`src/rtl/trigger_block_request.sv`:
```
// Trigger-to-readout request queue: turns T1 rising edges into block read
// requests (start/end block, trigger type, event number) and delivers them
// over a valid/ready interface. Events that arrive while the queue is full
// are dropped, pulsed on dropped_o and counted.
module trigger_block_request #(
    parameter int unsigned BLOCK_BITS = 9,
    parameter int unsigned DEPTH      = 4,
    parameter int unsigned NUM_L4     = 4
) (
    input  logic                  clk_i,
    input  logic                  rst_n_i,
    input  logic [BLOCK_BITS-1:0] block_counter_i,
    input  logic                  T1_i,
    input  logic [BLOCK_BITS-1:0] T1_offset_i,
    input  logic [3:0]            T1_length_i,
    input  logic [NUM_L4-1:0]     l4_matched_i,
    output logic                  T1_mask_o,
    output logic                  req_valid_o,
    input  logic                  req_ready_i,
    output logic [BLOCK_BITS-1:0] req_start_block_o,
    output logic [BLOCK_BITS-1:0] req_end_block_o,
    output logic [NUM_L4-1:0]     req_type_o,
    output logic [15:0]           req_event_o,
    output logic                  dropped_o,
    output logic [7:0]            drop_count_o
);

    localparam int unsigned PTR_W = $clog2(DEPTH);
    localparam int unsigned CNT_W = PTR_W + 1;
    localparam logic [CNT_W-1:0] FULL_C = CNT_W'(DEPTH);
    localparam logic [CNT_W-1:0] MASK_C = CNT_W'(DEPTH - 1);
    localparam logic [CNT_W-1:0] TWO_C  = CNT_W'(2);

    typedef struct packed {
        logic [BLOCK_BITS-1:0] start_block;
        logic [BLOCK_BITS-1:0] end_block;
        logic [NUM_L4-1:0]     l4_type;
        logic [15:0]           event_num;
    } req_t;

    typedef enum logic {
        ST_EMPTY   = 1'b0,
        ST_PRESENT = 1'b1
    } state_t;

    state_t              state_q;
    req_t                head_q;
    req_t                mem_q [DEPTH];
    logic [PTR_W-1:0]    wr_ptr_q;
    logic [PTR_W-1:0]    rd_ptr_q;
    logic [CNT_W-1:0]    count_q;
    logic                t1_prev_q;
    logic [15:0]         event_cnt_q;
    logic [7:0]          drop_cnt_q;
    logic                dropped_q;
    logic                mask_q;

    logic                t1_event_c;
    logic                push_c;
    logic                pop_c;
    logic [3:0]          len_c;
    logic [BLOCK_BITS-1:0] start_c;
    logic [BLOCK_BITS-1:0] end_c;
    req_t                new_req_c;
    logic [CNT_W-1:0]    count_next_c;
    logic [PTR_W-1:0]    rd_next_c;

    // Edge detect, admission against pre-pop occupancy, request payload.
    always_comb begin
        t1_event_c   = T1_i & ~t1_prev_q;
        push_c       = t1_event_c & (count_q < FULL_C);
        pop_c        = (state_q == ST_PRESENT) & req_ready_i;
        len_c        = (T1_length_i == 4'd0) ? 4'd1 : T1_length_i;
        start_c      = block_counter_i - T1_offset_i;
        end_c        = start_c + BLOCK_BITS'(len_c) - BLOCK_BITS'(1);
        new_req_c    = '{start_block: start_c, end_block: end_c,
                         l4_type: l4_matched_i, event_num: event_cnt_q};
        count_next_c = count_q + CNT_W'(push_c) - CNT_W'(pop_c);
        rd_next_c    = rd_ptr_q + PTR_W'(1);
    end

    // Queue storage; contents are don't-care once pointers are reset.
    always_ff @(posedge clk_i) begin
        if (push_c) begin
            mem_q[wr_ptr_q] <= new_req_c;
        end
    end

    // Counters, pointers, drop tracking and the output-stage FSM.
    // head_q mirrors mem_q[rd_ptr_q] so the request outputs come from flops.
    always_ff @(posedge clk_i or negedge rst_n_i) begin
        if (!rst_n_i) begin
            state_q     <= ST_EMPTY;
            head_q      <= '0;
            wr_ptr_q    <= '0;
            rd_ptr_q    <= '0;
            count_q     <= '0;
            t1_prev_q   <= 1'b1;
            event_cnt_q <= '0;
            drop_cnt_q  <= '0;
            dropped_q   <= 1'b0;
            mask_q      <= 1'b0;
        end else begin
            t1_prev_q <= T1_i;
            count_q   <= count_next_c;
            mask_q    <= (count_next_c >= MASK_C);
            dropped_q <= t1_event_c & ~push_c;
            if (push_c) begin
                wr_ptr_q    <= wr_ptr_q + PTR_W'(1);
                event_cnt_q <= event_cnt_q + 16'd1;
            end
            if (pop_c) begin
                rd_ptr_q <= rd_next_c;
            end
            if (t1_event_c && !push_c && drop_cnt_q != 8'hFF) begin
                drop_cnt_q <= drop_cnt_q + 8'd1;
            end
            case (state_q)
                ST_EMPTY: begin
                    if (push_c) begin
                        head_q  <= new_req_c;
                        state_q <= ST_PRESENT;
                    end
                end
                ST_PRESENT: begin
                    if (pop_c) begin
                        if (count_q >= TWO_C) begin
                            head_q <= mem_q[rd_next_c];
                        end else if (push_c) begin
                            head_q <= new_req_c;
                        end else begin
                            state_q <= ST_EMPTY;
                        end
                    end
                end
                default: state_q <= ST_EMPTY;
            endcase
        end
    end

    assign req_valid_o       = (state_q == ST_PRESENT);
    assign req_start_block_o = head_q.start_block;
    assign req_end_block_o   = head_q.end_block;
    assign req_type_o        = head_q.l4_type;
    assign req_event_o       = head_q.event_num;
    assign T1_mask_o         = mask_q;
    assign dropped_o         = dropped_q;
    assign drop_count_o      = drop_cnt_q;

endmodule

```
`config.mk`:
```
export PLATFORM = asap7
export DESIGN_NAME = trigger_block_request
export DESIGN_NICKNAME = d
export VERILOG_FILES = /design/src/rtl/trigger_block_request.sv
export SDC_FILE = /design/constraint.sdc
export NUM_CORES = 1
export LEC_CHECK = 0
export ABC_AREA = 1
export BUFFER_PORTS_ARGS = -buffer_cell BUFx2_ASAP7_75t_R
export CORE_MARGIN = 1.5
export CORE_UTILIZATION = 61
export CORNER = TC
export CTS_CLUSTER_SIZE = 14
export DETAILED_ROUTE_END_ITERATION = 10
export MAX_ROUTING_LAYER = M5
export PLACE_DENSITY = 0.82
export SYNTH_ARGS = -nofsm -noshare
export SYNTH_HDL_FRONTEND = slang
export SYNTH_SLANG_ARGS = --single-unit
export TNS_END_PERCENT = 1
```
`constraint.sdc`:
```
# times in ps, capacitances in fF
create_clock -name clk_i -period 500 [get_ports clk_i]
set_input_delay 25 -clock clk_i [delete_from_list [all_inputs] [get_ports clk_i]]
set_output_delay 25 -clock clk_i [all_outputs]
set_load 0.5 [all_outputs]
```
==> out/qor.json, run 1 <==
{
  "clock_tree.buffer_depth": 3,
  "num-nets-final": 1412,
  "hold_violations_final": 0,
  "dieWidth_um": 19.30,
  "timing.setup.tns_ps": 0,
  "cts_hold_repair.buffers": 30,
  "syn-cell-area_um2": 162.1,
  "power.density_cell_area_mw_per_mm2": 16060,
  "mostFrequentLayoutCells": "208 x AO21x1, 200 x NOR2x1, 154 x INVx1, 152 x DFFHQNx1, 116 x BUFx2",
  "placement.io_buffers": 78,
  "synth_warnings": 1,
  "most_common_cell_after_layout_fill_and_taps_aside": "AO21x1",
  "global_route.overflow_total": 0,
  "total_number_of_clock_tree_sinks": 225,
  "num_vias": 10953,
  "die_area_um2": 372.6,
  "outcome": "completed",
  "coreArea_um2": 258.9,
  "clock_latency_ps": 97,
  "slew_headroom": 0.3610,
  "achievable-frequency_mhz": 2349,
  "cap_viol_max_count": 0,
  "crit_required_ps": 576,
  "number_of_different_library_cells_in_the_post_synthesis_netlist": 42,
  "post_cts_clock_slew_at_the_launch_and_capture_registers_of_the_worst_setup_and_hold_paths_ps": 16,
  "ir_drop_mv": 7.263,
  "diodes": 0,
  "first_global_vias": 10102,
  "arrival_ps": 502,
  "clock-skew-final_ps": 7.367,
  "final_max_slew_viol_count": 0,
  "drt-wirelength-per-cell_um": 2.053,
  "end_kind": "register",
  "cts_root_buf": "BUFx4",
  "report.power.total_uw": 2913,
  "setup_violations": 0,
  "grtUsageTotal": 0.1308,
  "finalCriticalPeriod_ps": 425.8,
  "m4_layer_usage_reported_by_global_route": 0.02001,
  "h-tree-depth": 1,
  "hpwlAfterDp_mm": 2.049,
  "global_route_wire_length_before_repair_mm": 4.960,
  "ys_seq_area_frac": 0.4441,
  "worst-setup-path-type": "register to register",
  "fillers": 1356,
  "detail-route-antenna-nets": 0,
  "timing.final.crit_share": 0.8515,
  "synth_cells": 1211,
  "critical_path.max_fanout": 15,
  "chipHeight_um": 19.30,
  "rsz0062_at_grt": "no",
  "leakage_uw": 0.1304,
  "post-route-drc-count": 0,
  "fin_util": 0.7004,
  "grtUsagem3": 0.2031,
  "initial_core_util": 0.6261,
  "r2r_cells": 14,
  "grt_busiest_layer": "M2",
  "syn_avg_cell_area_um2": 0.1339,
  "drt_wl_total_mm": 3.113,
  "maximum_number_of_pins_on_one_net_before_global_route_repair": 62,
  "max_slew.worst_pin.slew_ps": 204.5,
  "top_level_ports": 79,
  "cts-buffers-inserted": 26,
  "cts_tree": "done",
  "area.growth.synth_to_final_pct": 11.87,
  "drt_first_iter_violations": 323,
  "placement_rows": 59,
  "cts_resized": 0,
  "worst_hold_path_type": "input port to async pin",
  "firstDrtPassIters": 4,
  "cts.repair_timing.setup_buffer_count": 0,
  "startpoint_type": "register",
  "layout-drive-gt1-share": 0.2232,
  "route.detailed.vias_per_inst": 7.225,
  "grtUsagem2": 0.2464,
  "gp_congestion": 0.5985,
  "synth_register_bits": 225
}
## where the power goes
part           total, uW  leakage, uW  switching (uW)  internal, uW
Clock                458      0.00975             186           272
Combinational       1290       0.0727             640           645
Sequential          1170       0.0480             185           985
Total               2910        0.130            1010          1900
## flip-flops by register name, indices dropped and copies added, names as in the netlist
signal,flops
dropped_o,1
req_end_block_o,9
T1_mask_o,1
req_start_block_o,9
req_valid_o,1
count_q,3
event_cnt_q,16
req_event_o,16
drop_count_o,8
wr_ptr_q,2
req_type_o,4
t1_prev_q,1
rd_ptr_q,2
mem_q,152
## worst max-delay path: stages, from the launching register on
cell and delay, ps:
DFFASRHQNx1 72, AND3x2 52, NAND2x2 29, NOR2x1 20, NAND2x1 22, NOR2x1 20, NAND2x1 22, NOR2x1 20
NAND2x1 22, NOR2x1 19, AND2x2 30, NAND2x2 15, NOR2x1 18, NAND2x1 16, XOR2x2 24
## logic make-up after synthesis
kind of cell,after synthesis,synth area share
buffers and inverters,227,0.07429
other,1,0.0002698
DFF,225,0.4441
xor gates and xnor gates,51,0.05063
AOI/OAI and AO/OA,393,0.2513
adders and majority gates,5,0.005846
and+or+nand+nor,309,0.1736
## final timing paths
path,startpoint,end,slack (ps)
max,count_q[2],event_cnt_q[12],74
min,rst_n_i,drop_count_o[2],1
max reg2reg,count_q[2],event_cnt_q[12],74
min reg2reg,mem_q[1][20],mem_q[1][20],56
max in group asynchronous,rst_n_i,t1_prev_q,409
min in group clk_i,block_counter_i[1],req_start_block_o[1],3
## layout make-up
class	count	area, um^2	share of cell area
Clock buffer	47	7.261	0.04004
Timing Repair Buffer	132	10.13	0.05587
Tap cell	118	3.441	0.01897
Inverter	162	7.232	0.03987
Sequential cell	225	72.00	0.3970
Multi-Input combinational cell	758	78.03	0.4303
Clock inverter	1	0.07290	0.0004020
Tie cell	73	3.193	0.01761
## synthesized netlist by cell type (all sizes together)
cell / n / area share
FA: 4 / 0.0050
AO22: 7 / 0.0057
MAJ: 1 / 0.00081
NOR3: 1 / 0.00099
OA211: 2 / 0.0014
AND3: 9 / 0.0049
AO21: 213 / 0.12
OR3: 7 / 0.0038
AOI211: 1 / 0.0011
OA22: 8 / 0.0072
XOR2: 45 / 0.045
OR5: 1 / 0.00072
NAND2: 63 / 0.036
DFFHQN: 152 / 0.27
XNOR2: 6 / 0.0059
DFFASRHQN: 73 / 0.17
NOR2: 206 / 0.11
OR4: 3 / 0.0019
OA21: 32 / 0.020
OR2: 5 / 0.0027
INV: 162 / 0.045
AO32: 32 / 0.023
AOI221: 1 / 0.0013
AND2: 9 / 0.0049
NAND3: 3 / 0.0030
BUF: 65 / 0.030
AO221: 4 / 0.0036
AND4: 2 / 0.0013
AOI22: 27 / 0.024
TIEHI: 1 / 0.00027
OAI21: 21 / 0.015
OAI22: 4 / 0.0036
AOI21: 41 / 0.029
## metrics by stage
stage	instance area (um^2)	worst slack [ps]	hold slack [ps]	instances
2_1_floorplan	165.3	87.43	-1.668	1283
3_3_place_gp	171.8	37.60	33.72	1437
3_5_place_dp	171.8	29.22	34.15	1437
4_1_cts	181.3	77.13	0.03809	1515
5_1_grt	181.4	59.19	3.096	1516
6_report	181.4	74.24	1.192	1516
## per-layer routing
metal | vias up | wire, um
M1 | 4224 | -
M2 | 5947 | 1170
M3 | 695 | 1491
M4 | 87 | 361
M5 | 0 | 89
M6 | 0 | 0
M7 | - | 0
No activity file was read; power rests on OpenSTA's default activity.
==> run 2: changes to the inputs <==
Settings changed: CTS_BUF_LIST set to BUFx16f_ASAP7_75t_R.
==> run 2 against run 1 <==
Effect of this change: sequential cell count stayed put; sequential power about the same; critical endpoint unchanged; highest routed layer unchanged; largest power group unchanged; critical path depth stayed put; design area is 0.59% lower; cell count shrank 2.1%.
==> out/qor.json, run 2 (synthesis gave the netlist of run 1 again) <==
{
  "outcome": "completed",
  "hpwlAfterDp": {"value": 2.049, "unit": "mm", "change": "unchanged"},
  "placement.io_buffers": {"value": 78, "change": "unchanged"},
  "global_route.overflow_total": {"value": 0, "change": "unchanged"},
  "die_area": {"value": 372.6, "unit": "um^2", "change": "unchanged"},
  "grtUsageTotal": {"value": 0.1323, "change": "+0.001454"},
  "drt-wirelength-per-cell": {"value": 2.111, "unit": "um", "change": "+2.8%"},
  "most_common_cell_after_layout_fill_and_taps_aside": "AO21x1",
  "cts_tree": "done",
  "worst-setup-path-type": "register to register",
  "firstDrtPassIters": {"value": 4, "change": "unchanged"},
  "crit_path_cells": "AND3x2, NAND2x2, NOR2x1, NAND2x1, NOR2x1, NAND2x1, NOR2x1, NAND2x1, NOR2x1, AND2x2, NAND2x2, NOR2x1, NAND2x1, XOR2x2",
  "slew_headroom": {"value": 0.3491, "change": "-0.01187"},
  "worst_setup_path_startpoint": "count_q[2]",
  "final_max_slew_viol_count": {"value": 0, "change": "unchanged"},
  "worst-path-buf-inv": {"value": 0, "change": "unchanged"},
  "clock-skew-final": {"value": 7.298, "unit": "ps", "change": "-0.06950 ps"},
  "mostFrequentLayoutCells": "208 x AO21x1, 200 x NOR2x1, 167 x INVx1, 152 x DFFHQNx1, 90 x BUFx2",
  "h-tree-depth": {"value": 1, "change": "unchanged"},
  "top_level_ports": {"value": 79, "change": "unchanged"},
  "end_kind": "register",
  "num_vias": {"value": 10843, "change": "-1.0%"},
  "initial_core_util": {"value": 0.6261, "change": "unchanged"},
  "max_slew.worst_pin.slew": {"value": 208.3, "unit": "ps", "change": "+3.800 ps"},
  "clock_latency": {"value": 70, "unit": "ps", "change": "-27 ps"},
  "max_stage_delay": {"value": 71, "unit": "ps", "change": "about the same"},
  "timing.setup.tns": {"value": 0, "unit": "ps", "change": "unchanged"},
  "critPathTopFamily": "simple AND/OR/NAND/NOR gates",
  "crit_required": {"value": 549, "unit": "ps", "change": "-27 ps"},
  "clock_tree.buffer_depth": {"value": 3, "change": "unchanged"},
  "dieWidth": {"value": 19.30, "unit": "um", "change": "unchanged"},
  "cpMostUsedCell": "NOR2x1",
  "rsz0062_at_grt": "no",
  "global_route_wire_length_before_repair": {"value": 4.994, "unit": "mm", "change": "+0.69%"},
  "worst_hold_path_type": "input port to register",
  "setup_violations": {"value": 0, "change": "unchanged"},
  "grt_busiest_layer": "M2",
  "leakage": {"value": 0.1307, "unit": "uW", "change": "+0.23%"},
  "finalCriticalPeriod": {"value": 427.2, "unit": "ps", "change": "+1.463 ps"},
  "hold_violations_final": {"value": 0, "change": "unchanged"},
  "report.power.total": {"value": 2952, "unit": "uW", "change": "+1.4%"},
  "drt_wl_total": {"value": 3.132, "unit": "mm", "change": "+0.61%"},
  "final_area": {"value": 180.3, "unit": "um^2", "change": "-0.59%"},
  "cts.repair_timing.setup_buffer_count": {"value": 0, "change": "unchanged"},
  "chipHeight": {"value": 19.30, "unit": "um", "change": "unchanged"},
  "origin_of_the_critical_flop_to_flop_path": "count_q[2]",
  "route.detailed.vias_per_inst": {"value": 7.307, "change": "+1.1%"},
  "total_placed_instance_area": {"value": 171.8, "unit": "um^2", "change": "unchanged"},
  "m4_layer_usage_reported_by_global_route": {"value": 0.02001, "change": "unchanged"},
  "num-nets-final": {"value": 1387, "change": "-1.8%"},
  "critical_path.max_fanout": {"value": 15, "change": "unchanged"},
  "startpoint_type": "register",
  "layout-drive-gt1-share": {"value": 0.1955, "change": "-0.02771"},
  "fin_util": {"value": 0.6963, "change": "-0.004111"},
  "cap_viol_max_count": {"value": 0, "change": "unchanged"},
  "coreArea": {"value": 258.9, "unit": "um^2", "change": "unchanged"},
  "total_number_of_clock_tree_sinks": {"value": 225, "change": "unchanged"},
  "grtUsagem2": {"value": 0.2507, "change": "+0.004256"},
  "post-route-drc-count": {"value": 0, "change": "unchanged"},
  "first_global_vias": {"value": 9995, "change": "-1.1%"},
  "post_cts_clock_slew_at_the_launch_and_capture_registers_of_the_worst_setup_and_hold_paths": {"value": 13, "unit": "ps", "change": "-3 ps"},
  "gp_congestion": {"value": 0.5985, "change": "unchanged"},
  "placement_rows": {"value": 59, "change": "unchanged"},
  "drt_first_iter_violations": {"value": 253, "change": "-22%"},
  "min_delay_startpoint": "l4_matched_i[2]",
  "critPathSlowestCell": "DFFASRHQNx1",
  "maximum_number_of_pins_on_one_net_before_global_route_repair": {"value": 62, "change": "unchanged"},
  "grtUsagem3": {"value": 0.2045, "change": "+0.001368"},
  "area.growth.synth_to_final_pct": 11.21,
  "arrival": {"value": 476, "unit": "ps", "change": "-26 ps"},
  "hold-worst-slack": {"value": 2.837, "unit": "ps", "change": "+1.646 ps"},
  "ir_drop": {"value": 7.964, "unit": "mV", "change": "+9.7%"},
  "cts_root_buf": "BUFx16f",
  "diodes": {"value": 0, "change": "unchanged"},
  "cts-buffers-inserted": {"value": 20, "change": "-23%"},
  "flip_flop_count_of_the_largest_register_all_copies_and_words_added": {"value": 152, "change": "unchanged"},
  "power.density_cell_area": {"value": 16370, "unit": "mW/mm^2", "change": "+2.0%"},
  "timing.final.crit_share": {"value": 0.8545, "change": "+0.002925"},
  "detail-route-antenna-nets": {"value": 0, "change": "unchanged"},
  "max_flop_register": "mem_q",
  "achievable-frequency": {"value": 2341, "unit": "MHz", "change": "-0.34%"}
}
==> run 2: timing repair <==
item	CTS	global route
hold buffers	11	1
hold endpoints to repair	44	4
gates resized for setup	0	0
==> run 2: metrics by stage <==
stage	setup WS [ps]	std cells
after floorplan	87.43	1283
after global placement	37.60	1437
after detailed placement	29.22	1437
after CTS	74.37	1483
after global routing	57.88	1484
final	72.77	1484
==> run 2: final timing paths <==
kind / end / cells after the start / slack (ps)
worst max-delay path: event_cnt_q[12] / 14 / 73
worst min-delay path: mem_q[0][18] / 3 / 3
worst max register to register: event_cnt_q[12] / 14 / 73
worst min register to register: mem_q[1][24] / 1 / 55
max in group asynchronous: event_cnt_q[1] / 5 / 393
min in group asynchronous: req_end_block_o[8] / 4 / 13
==> run 2: power breakdown <==
part | switching (uW) | internal, uW | total, uW
registers | 185 | 989 | 1170
logic | 639 | 639 | 1280
clock network | 205 | 295 | 500
==> run 2: cell type report <==
| type | instances | area [um^2] |
|---|---|---|
| fillers | 1340 | 78.63 |
| multi-input cells | 758 | 78.03 |
| flip-flops and latches | 225 | 72.00 |
| repair buffers | 113 | 8.748 |
| inverters | 162 | 7.232 |
| clock buffers | 21 | 6.736 |
| well taps | 118 | 3.441 |
| tie cells | 73 | 3.193 |
| clock inverters | 14 | 0.9185 |
==> run 2: worst register-to-register path: cells and delay by family (launching register included) <==
family           cells  stage delay [ps]
XOR/XNOR             1               25
flip-flops           1               71
AND/OR/NAND/NOR     13              311
==> run 2: per-layer routing <==
layer  vias to the layer above  part of all wire  routed length [um]
M1                        4167                 -                   -
M2                        5960              0.38                1195
M3                         633              0.48                1511
M7                           -                 0                   0
M5                           0             0.031                  96
M6                           0                 0                   0
M4                          83              0.11                 329
